==> src/rtl/tia_pkg.sv <==
// Shared definitions for the TIA playfield cells: mode encoding and default data width.
package tia_pkg;

    localparam int unsigned DEFAULT_WIDTH = 1;

    typedef enum logic [1:0] {
        MODE_HOLD     = 2'd0,
        MODE_FOLLOW   = 2'd1,
        MODE_CONFLICT = 2'd2
    } tia_mode_e;

    // Logical && means an X/Z control never selects FOLLOW or CONFLICT; it falls through to HOLD.
    function automatic tia_mode_e decode_mode(input logic follow, input logic latch);
        tia_mode_e mode;
        mode = MODE_HOLD;
        if (follow && latch) begin
            mode = MODE_CONFLICT;
        end else if (follow && !latch) begin
            mode = MODE_FOLLOW;
        end
        return mode;
    endfunction

endpackage

==> src/rtl/tia_l_latch.sv <==
// Two-phase (L1/L2) transparent latch cell with a registered conflict pulse and a sticky error flag.
module tia_l_latch
    import tia_pkg::*;
#(
    parameter int unsigned           WIDTH     = DEFAULT_WIDTH,
    parameter logic [WIDTH-1:0]      RESET_VAL = '0
) (
    input  logic             clk,
    input  logic             rst_n,
    input  logic [WIDTH-1:0] i,
    input  logic             follow,
    input  logic             latch,
    input  logic             clr_err,
    output logic [WIDTH-1:0] o,
    output logic             err,
    output logic             err_sticky
);

    tia_mode_e        mode;
    logic [WIDTH-1:0] q_d, q_q;
    logic             err_d, err_q;
    logic             err_sticky_d, err_sticky_q;

    assign mode = decode_mode(follow, latch);

    always_comb begin
        q_d          = q_q;
        err_d        = 1'b0;
        err_sticky_d = err_sticky_q;
        if (clr_err) begin
            err_sticky_d = 1'b0;
        end
        unique case (mode)
            MODE_FOLLOW: q_d = i;
            // A new conflict outranks a coincident clear.
            MODE_CONFLICT: begin
                err_d        = 1'b1;
                err_sticky_d = 1'b1;
            end
            default: ;
        endcase
    end

    always_ff @(posedge clk or negedge rst_n) begin
        if (!rst_n) begin
            q_q          <= RESET_VAL;
            err_q        <= 1'b0;
            err_sticky_q <= 1'b0;
        end else begin
            q_q          <= q_d;
            err_q        <= err_d;
            err_sticky_q <= err_sticky_d;
        end
    end

    // Transparent path is combinational; reset forces RESET_VAL even when following.
    always_comb begin
        o = q_q;
        if (!rst_n) begin
            o = RESET_VAL;
        end else if (mode == MODE_FOLLOW) begin
            o = i;
        end
    end

    assign err        = err_q;
    assign err_sticky = err_sticky_q;

endmodule

==> config.mk <==
export PLATFORM = ihp-sg13g2
export DESIGN_NAME = tia_l_latch
export DESIGN_NICKNAME = d
export VERILOG_FILES = /design/src/rtl/tia_pkg.sv /design/src/rtl/tia_l_latch.sv
export SDC_FILE = /design/constraint.sdc
export NUM_CORES = 1
export LEC_CHECK = 0
export ABC_AREA = 1
export BUFFER_PORTS_ARGS = -buffer_cell sg13g2_buf_4
export CAP_MARGIN = 20
export CORE_AREA = 22 22 85 88
export DETAILED_ROUTE_END_ITERATION = 12
export DIE_AREA = 0 0 107 110
export PLACE_DENSITY = 0.3
export SLEW_MARGIN = 10
export SYNTH_ARGS = -nofsm -noshare
export SYNTH_HDL_FRONTEND = slang
export SYNTH_SLANG_ARGS = --single-unit
==> constraint.sdc <==
create_clock -name clk -period 0.8 [get_ports clk]
set_clock_uncertainty 0.2 [all_clocks]
set_input_delay 0.24 -clock clk [delete_from_list [all_inputs] [get_ports clk]]
set_output_delay 0.24 -clock clk [all_outputs]
set_load 0.1 [all_outputs]
==> flow_metrics.tcl, run 1 <==
set metrics [dict create \
    rsz0062_at_grt "yes" \
    grt_max_degree 4 \
    remaining_drc_errors 0 \
    via_per_inst 3.81 \
    row_count 17 \
    hp-class "in -> reg" \
    critPathArrivalTime_ns 0.64 \
    nets 39 \
    status "complete, but fails checks" \
    grt_usage_pct 1.03 \
    coreArea_mm2 0.00404 \
    cp.required_ns 0.36 \
    clk_latency_ns 0.14 \
    hold_ws_ns 0.0555 \
    drv_cap 0 \
    dieArea_mm2 0.0118 \
    cp_max_fo 2 \
    first_global_vias 149 \
    path_class "in -> out" \
    slew_headroom_pct 95.9 \
    cp.buffers_inverters 3 \
    clk_pin_slew_ns 0.03 \
    cts_root_buf "buf_2" \
    cp-start-kind "primary input" \
    synth.avg_cell_area_um2 16.5 \
    tritoncts "built" \
    p_leak_nw 222 \
    maxSlewViolCount 0 \
    yosys.cell_types.count 7 \
    post-place-ws_ns -0.352 \
    tap_cells 0 \
    synth_cells 14 \
    place.gp.congestion 0.478 \
    yosysTopAreaCellShare_pct 63.8 \
    synth_xor_area_share_pct 0 \
    area_growth_pct 135 \
    setup_viol 3 \
    synthTopCellsByArea "dfrbpq_1, nand2_1, inv_1" \
    violations "setup timing" \
    io_pins 9 \
    vias 122 \
    drt_wl_total_um 652 \
    antenna_found_initial 0 \
    h-tree-depth 1 \
    yosys.area_share.simple_pct 16.5 \
    grt_overflow 0 \
    synth_nets 20 \
    synth_warnings 1 \
    die_y_um 110 \
    portBuffers 8 \
    wl_per_cell_um 20.4 \
    chipWidth_um 107 \
    drtPass1Iterations 2 \
    muxShareOfSynthArea_pct 0 \
    drive_gt1_share_pct 50.0 \
    fmax_ghz 0.930 \
    drtAntennaViolNets 0 \
    cts_hold_buffers 0 \
    finalHoldViolCount 0 \
    clk_path_buf_depth 2 \
    finish.utilization_pct 13.4 \
    drv_fanout 0 \
    min_delay_path_depth 2 \
    crit_chain "buf_16 > inv_8 > nand3_1 > a21oi_2 > buf_8" \
    crit_family "buffers and inverters" \
    path_depth 5 \
    synth.largest_area_cell "dfrbpq_1" \
    num-fill-cells 316 \
    min_period_ns 1.08 \
    syn_area_um2 230 \
    end_kind "output pin" \
    synth_compound_gate_area_share_pct 7.87 \
    fin_ws_ns -0.276 \
    ys_ff_latch 3 \
    yosysSeqAreaShare_pct 63.8 \
    cp_slowest_cell "buf_8" \
    power_density_mw_per_mm2 874 \
    tightest_slew_ns 0.104 \
    p_total_mw 0.472 \
    first_iter_violations 3 \
    r2r_cells 3 \
    synth_comb_area_leader "simple AND/OR/NAND/NOR gates" \
    clkSinkCount 3 \
    finalCritPeriodShare_pct 134 \
    grt_first_pass_wirelength_um 1000 \
    numCtsBuffers 3 \
    start_util_pct 5.70 \
    critPathMaxStageDelay_ns 0.12 \
    peakVddDrop_v 0.00248 \
    num_antenna_cells 0 \
]
[layout by cell type, fill, tap and decap left out]
master,instances
nand3_1,1
buf_1,6
o21ai_1,1
nand2_2,1
inv_1,4
inv_8,1
buf_4,2
nand2_1,3
buf_2,3
buf_8,4
dfrbpq_1,1
a21oi_2,1
buf_16,2
dfrbpq_2,2
[registers in the layout, indices dropped and copies added (netlist names)]
signal      count
err             1
err_sticky      1
q_q             1
[stage by stage]
| step | setup TNS, ns | cell area [µm²] | std cells |
|---|---|---|---|
| 3_5_place_dp | -0.484 | 399 | 27 |
| 6_report | -0.418 | 541 | 32 |
| 5_1_grt | -0.512 | 541 | 32 |
| 3_3_place_gp | -0.474 | 399 | 27 |
| 4_1_cts | -0.467 | 537 | 32 |
| 2_1_floorplan | -0.346 | 247 | 14 |
[per-layer routing]
metal	vias to the layer above	GRT usage [%]	part of all wire [%]	wire (µm)
Metal1	80	-	-	-
Metal2	42	2.49	57	369
Metal3	0	1.72	43	283
Metal4	0	0	0	0
Metal5	-	0	0	0
[layout make-up]
type	count	area [µm²]	share of cell area, %
timing repair buffer	14	258	47.7
clock inverter	1	5.44	1.01
inverter	4	34.5	6.38
multi-input combinational	7	65.3	12.1
sequential	3	151	27.9
clock buffer	3	27.2	5.03
[cell usage after synthesis]
master and n:
nand3_1 1, a21oi_1 1, inv_4 1, inv_1 3, o21ai_1 1, nand2_1 4
dfrbpq_1 3
[cell families after synthesis]
logic type             count (synthesis)
buffers and inverters                  4
AND/OR/NAND/NOR                        5
flip-flops                             3
AO/OA/AOI/OAI                          2
[power by group]
part | internal (mW) | switching (mW) | total, mW
clock network | 0.0768 | 0.0490 | 0.126
logic | 0.0638 | 0.0576 | 0.121
registers | 0.219 | 0.00591 | 0.225
total | 0.360 | 0.112 | 0.472
[worst paths after layout]
kind	start	to	slack, ns
setup / recovery	latch	o	-0.28
hold / removal	clr_err	err_sticky$_DFFE_PN0P_	0.06
setup reg to reg	err_sticky$_DFFE_PN0P_	err_sticky$_DFFE_PN0P_	0.10
hold reg to reg	q_q$_DFF_PN0_	q_q$_DFF_PN0_	0.15
max in group asynchronous	rst_n	q_q$_DFF_PN0_	0.19
min in group asynchronous	rst_n	err_sticky$_DFFE_PN0P_	0.19
[what timing repair did]
| action | CTS | global route |
|---|---|---|
| resized for setup | 8 | 1 |
| cloned | 0 | 0 |
| endpoints found under the setup margin | 3 | 3 |
| endpoints found under the hold margin | 0 | 0 |
| pin swaps | 1 | 1 |
| setup buffers | 1 | 0 |
No activity file was read; power rests on OpenSTA's default activity.
==> inputs of run 2 (changes only) <==
==> constraint.sdc (replaced) <==
create_clock -name clk -period 1 [get_ports clk]
set_clock_uncertainty 0.2 [all_clocks]
set_input_delay 0.3 -clock clk [delete_from_list [all_inputs] [get_ports clk]]
set_output_delay 0.3 -clock clk [all_outputs]
set_load 0.1 [all_outputs]
==> run 2 against run 1 <==
- the run still ends with setup timing unresolved
- core utilization down 1.1 points
- cell area down 8.4%
- critical path depth unchanged
- worst setup slack better by 0.079 ns
- highest routed layer unchanged
==> flow_metrics.tcl, run 2 (synthesis gave the netlist of run 1 again) <==
set metrics [dict create \
    rsz0062_at_grt "yes" \
    drtPass1Iterations 2 \
    vias 121 \
    cp_slowest_cell "buf_8" \
    grt_usage_pct 0.926 \
    place.gp.congestion 0.478 \
    antenna_found_initial 0 \
    dr_wl_metal3_um 310 \
    slew_headroom_pct 95.5 \
    cp_max_fo 2 \
    hp-class "reg -> reg" \
    num_antenna_cells 0 \
    die_y_um 110 \
    clk_latency_ns 0.13 \
    global_route.usage.metal2_pct 1.76 \
    violations "setup timing" \
    drv_cap 0 \
    area_growth_pct 115 \
    coreArea_mm2 0.00404 \
    row_count 17 \
    critPathMaxStageDelay_ns 0.12 \
    grt_max_degree 4 \
    drt-metal2-wl_um 338 \
    metal4_usage_pct 0 \
    power_density_mw_per_mm2 728 \
    metal3_usage_pct 1.91 \
    cp.buffers_inverters 3 \
    portBuffers 8 \
    io_pins 9 \
    finalHoldViolCount 0 \
    via_per_inst 3.90 \
    status "complete, but fails checks" \
    end_kind "output pin" \
    hold_ws_ns 0.110 \
    clk_path_buf_depth 2 \
    nets 38 \
    grt_overflow 0 \
    min_period_ns 1.20 \
    grt.busiest_layer "Metal3" \
    wl_per_cell_um 20.9 \
    mostFrequentLayoutCell "buf_1" \
    fin_ws_ns -0.197 \
    cts_root_buf "buf_2" \
    remaining_drc_errors 0 \
    chipWidth_um 107 \
    cp-start-kind "primary input" \
    dr_wl_metal4_um 0 \
    tritoncts "built" \
    drtAntennaViolNets 0 \
    peakVddDrop_v 0.00218 \
    first_iter_violations 4 \
    p_leak_nw 224 \
    clkSinkCount 3 \
    fmax_ghz 0.835 \
    finish.utilization_pct 12.3 \
    crit_family "buffers and inverters" \
    cp.required_ns 0.50 \
    grt_first_pass_wirelength_um 979 \
    h-tree-depth 1 \
    tightest_slew_ns 0.114 \
    final_cell_mix "buf_1, nand2_1, inv_1, buf_8" \
    tap_cells 0 \
    drive_gt1_share_pct 41.9 \
    num-fill-cells 311 \
    setup_viol 1 \
    numCtsBuffers 3 \
    maxSlewViolCount 0 \
    clk_pin_slew_ns 0.03 \
    post-place-ws_ns -0.264 \
    critPathArrivalTime_ns 0.70 \
    first_global_vias 159 \
    finalCritPeriodShare_pct 120 \
    drt_wl_total_um 649 \
    crit_chain "buf_16 > inv_8 > nand3_1 > a21oi_2 > buf_8" \
    path_class "in -> out" \
    dieArea_mm2 0.0118 \
    start_util_pct 5.70 \
    drv_fanout 0 \
]
-- run 2: metrics by stage --
stage / setup TNS (ns) / power [mW] / cells / area (µm²)
2_1_floorplan: -0.266 / 0.217 / 14 / 243
3_3_place_gp: -0.256 / 0.250 / 27 / 396
3_5_place_dp: -0.264 / 0.250 / 27 / 396
4_1_cts: -0.221 / 0.366 / 31 / 495
5_1_grt: -0.238 / 0.378 / 31 / 495
6_report: -0.197 / 0.360 / 31 / 495
-- run 2: tightest hold or removal path, stage by stage (launching register included) --
cell	delay [ns]
dfrbpq_1	0.19
inv_1	0.04
o21ai_1	0.05
-- run 2: final cells by class --
type	count	area (µm²)	area share (%)
timing repair buffer	13	220	44.3
sequential	3	147	29.7
clock buffer	3	27.2	5.49
inverter	4	34.5	6.96
clock inverter	1	5.44	1.10
multi-input combinational	7	61.7	12.5
-- run 2: where the power goes --
part / switching (mW) / internal [mW]
clock network: 0.0357 / 0.0614
logic: 0.0455 / 0.0413
registers: 0.00311 / 0.173
total: 0.0843 / 0.276
-- run 2: worst paths after layout --
check,start,end,slack (ns),cells past startpoint
max,latch,o,-0.20,5
min,err_sticky$_DFFE_PN0P_,err_sticky$_DFFE_PN0P_,0.11,2
max reg2reg,q_q$_DFF_PN0_,q_q$_DFF_PN0_,0.33,3
min reg2reg,err_sticky$_DFFE_PN0P_,err_sticky$_DFFE_PN0P_,0.11,2
max in group asynchronous,rst_n,q_q$_DFF_PN0_,0.32,2
min in group asynchronous,rst_n,err_sticky$_DFFE_PN0P_,0.26,2
-- run 2: metal layers --
layer   part of all wire (%)  vias up
Metal4                     0        0
Metal2                    52       43
Metal5                     0        -
Metal1                     -       78
Metal3                    48        0
-- run 2: timing repair --
action	in CTS	in global routing
pin swaps	1	1
endpoints found under the hold margin	0	0
setup buffers	0	0
gates resized for setup	6	0
setup endpoints to repair	2	1
hold buffers	0	0
==> inputs of run 3 (changes only) <==
--- a/config.mk
+++ b/config.mk
@@ -12,6 +12,7 @@
 export DETAILED_ROUTE_END_ITERATION = 12
 export DIE_AREA = 0 0 107 110
 export PLACE_DENSITY = 0.3
+export SETUP_SLACK_MARGIN = 0.02
 export SLEW_MARGIN = 10
 export SYNTH_ARGS = -nofsm -noshare
 export SYNTH_HDL_FRONTEND = slang
==> run 3 against run 2 <==
- the flow still finishes with violations (setup timing)
- sequential cell count did not move
- count of clock-buffer cells in the layout did not move
- first-iteration DRC count did not move
- critical endpoint unchanged
- wire length fell by 0.77%
- largest cell class unchanged
- critical path depth did not move
- critical path type unchanged
- sequential power barely moved
- cell area rose by 2.2%
==> flow_metrics.tcl, run 3 (synthesis gave the netlist of run 1 again) <==
set metrics [dict create \
    grt_max_degree 4 \
    start_util_pct 5.70 \
    wl_per_cell_um 20.8 \
    drtPass1Iterations 2 \
    hp-class "reg -> reg" \
    vias 121 \
    first_iter_violations 4 \
    cp-start-kind "primary input" \
    finalHoldViolCount 0 \
    end_kind "output pin" \
    violations "setup timing" \
    numCtsBuffers 3 \
    num-fill-cells 310 \
    maxSlewViolCount 0 \
    tap_cells 0 \
    drtAntennaViolNets 0 \
    p_leak_nw 224 \
    grt_overflow 0 \
    clk_path_buf_depth 2 \
    clkSinkCount 3 \
    p_total_mw 0.364 \
    critPathMaxStageDelay_ns 0.12 \
    cts_root_buf "buf_2" \
    postCtsSetupBuffers 0 \
    h-tree-depth 1 \
    cts_hold_buffers 0 \
    antenna_found_initial 0 \
    fin_ws_ns -0.197 \
    finalCritPeriodShare_pct 120 \
    min_period_ns 1.20 \
    num_antenna_cells 0 \
    io_pins 9 \
    path_class "in -> out" \
    clk_pin_slew_ns 0.03 \
    setup_viol 1 \
    grt_first_pass_wirelength_um 979 \
    final_cell_mix "buf_8, buf_1, nand2_1, inv_1, buf_2" \
    peakVddDrop_v 0.00221 \
    rsz0062_at_grt "yes" \
    slew_headroom_pct 95.6 \
    cp.required_ns 0.50 \
    status "complete, but fails checks" \
    grt_usage_pct 0.926 \
    cp_max_fo 2 \
    dr_wl_metal3_um 304 \
    power_density_mw_per_mm2 719 \
    clk_latency_ns 0.13 \
    portBuffers 8 \
    remaining_drc_errors 0 \
    area_growth_pct 120 \
    fmax_ghz 0.835 \
    chipWidth_um 107 \
    drive_gt1_share_pct 45.2 \
    drt_wl_total_um 644 \
    cp_slowest_cell "buf_8" \
    coreArea_mm2 0.00404 \
    fin_tns_setup_ns -0.197 \
    register_area_um2 149 \
    via_per_inst 3.90 \
    drt-metal2-wl_um 340 \
    r2r_cells 3 \
    tightest_slew_ns 0.110 \
    tritoncts "built" \
    crit_chain "buf_16 > inv_8 > nand3_1 > a21oi_2 > buf_8" \
    place.gp.congestion 0.478 \
    drv_fanout 0 \
    critPathArrivalTime_ns 0.70 \
    drv_cap 0 \
    nets 38 \
    first_global_vias 159 \
    multi_input_area_um2 61.7 \
    dieArea_mm2 0.0118 \
    die_y_um 110 \
    row_count 17 \
    min_delay_path_depth 2 \
    dr_wl_metal4_um 0 \
]
[run 3: final timing paths]
path	from	endpoint	slack, ns
min in group asynchronous	rst_n	err_sticky$_DFFE_PN0P_	0.26
max in group asynchronous	rst_n	q_q$_DFF_PN0_	0.32
min	err_sticky$_DFFE_PN0P_	err_sticky$_DFFE_PN0P_	0.10
max reg2reg	q_q$_DFF_PN0_	q_q$_DFF_PN0_	0.33
max	latch	o	-0.20
min reg2reg	err_sticky$_DFFE_PN0P_	err_sticky$_DFFE_PN0P_	0.10
[run 3: area by class of cell]
type                       count  share of cell area [%]
multi-input combinational      7                    12.2
sequential                     3                    29.4
clock buffer                   3                    5.38
clock inverter                 1                    1.08
inverter                       4                    6.81
timing repair buffer          13                    45.2
[run 3: layer usage]
layer   vias up  track usage, %  share of wire, %
Metal1       78               -                 -
Metal2       43            1.76                53
Metal3        0            1.91                47
Metal4        0               0                 0
Metal5        -               0                 0
[run 3: stage by stage]
| stage | std cells | setup WS (ns) | instance area (µm²) | hold slack, ns | util (%) |
|---|---|---|---|---|---|
| after global placement | 27 | -0.256 | 396 | 0.0897 | 9.79 |
| after global routing | 31 | -0.238 | 506 | 0.125 | 12.5 |
| after detailed placement | 27 | -0.264 | 396 | 0.0887 | 9.79 |
| after CTS | 31 | -0.221 | 495 | 0.110 | 12.3 |
| after floorplan | 14 | -0.266 | 243 | 0.0804 | - |
| final | 31 | -0.197 | 506 | 0.102 | 12.5 |
[run 3: power breakdown]
group          switching [mW]  internal (mW)  total (mW)
combinational          0.0454         0.0432      0.0886
clock                  0.0358         0.0614      0.0973
sequential            0.00345          0.175       0.178
total                  0.0846          0.279       0.364
[run 3: repair_timing]
item	4_1_cts	5_1_grt
gates resized for setup	6	2
pin swaps	1	1
setup endpoints to repair	2	3
[run 3: critical path, delay by kind of cell]
kind,cells,cell delay [ns]
buffers and inverters,3,0.20
AND/OR/NAND/NOR,1,0.10
AO/OA/AOI/OAI,1,0.10
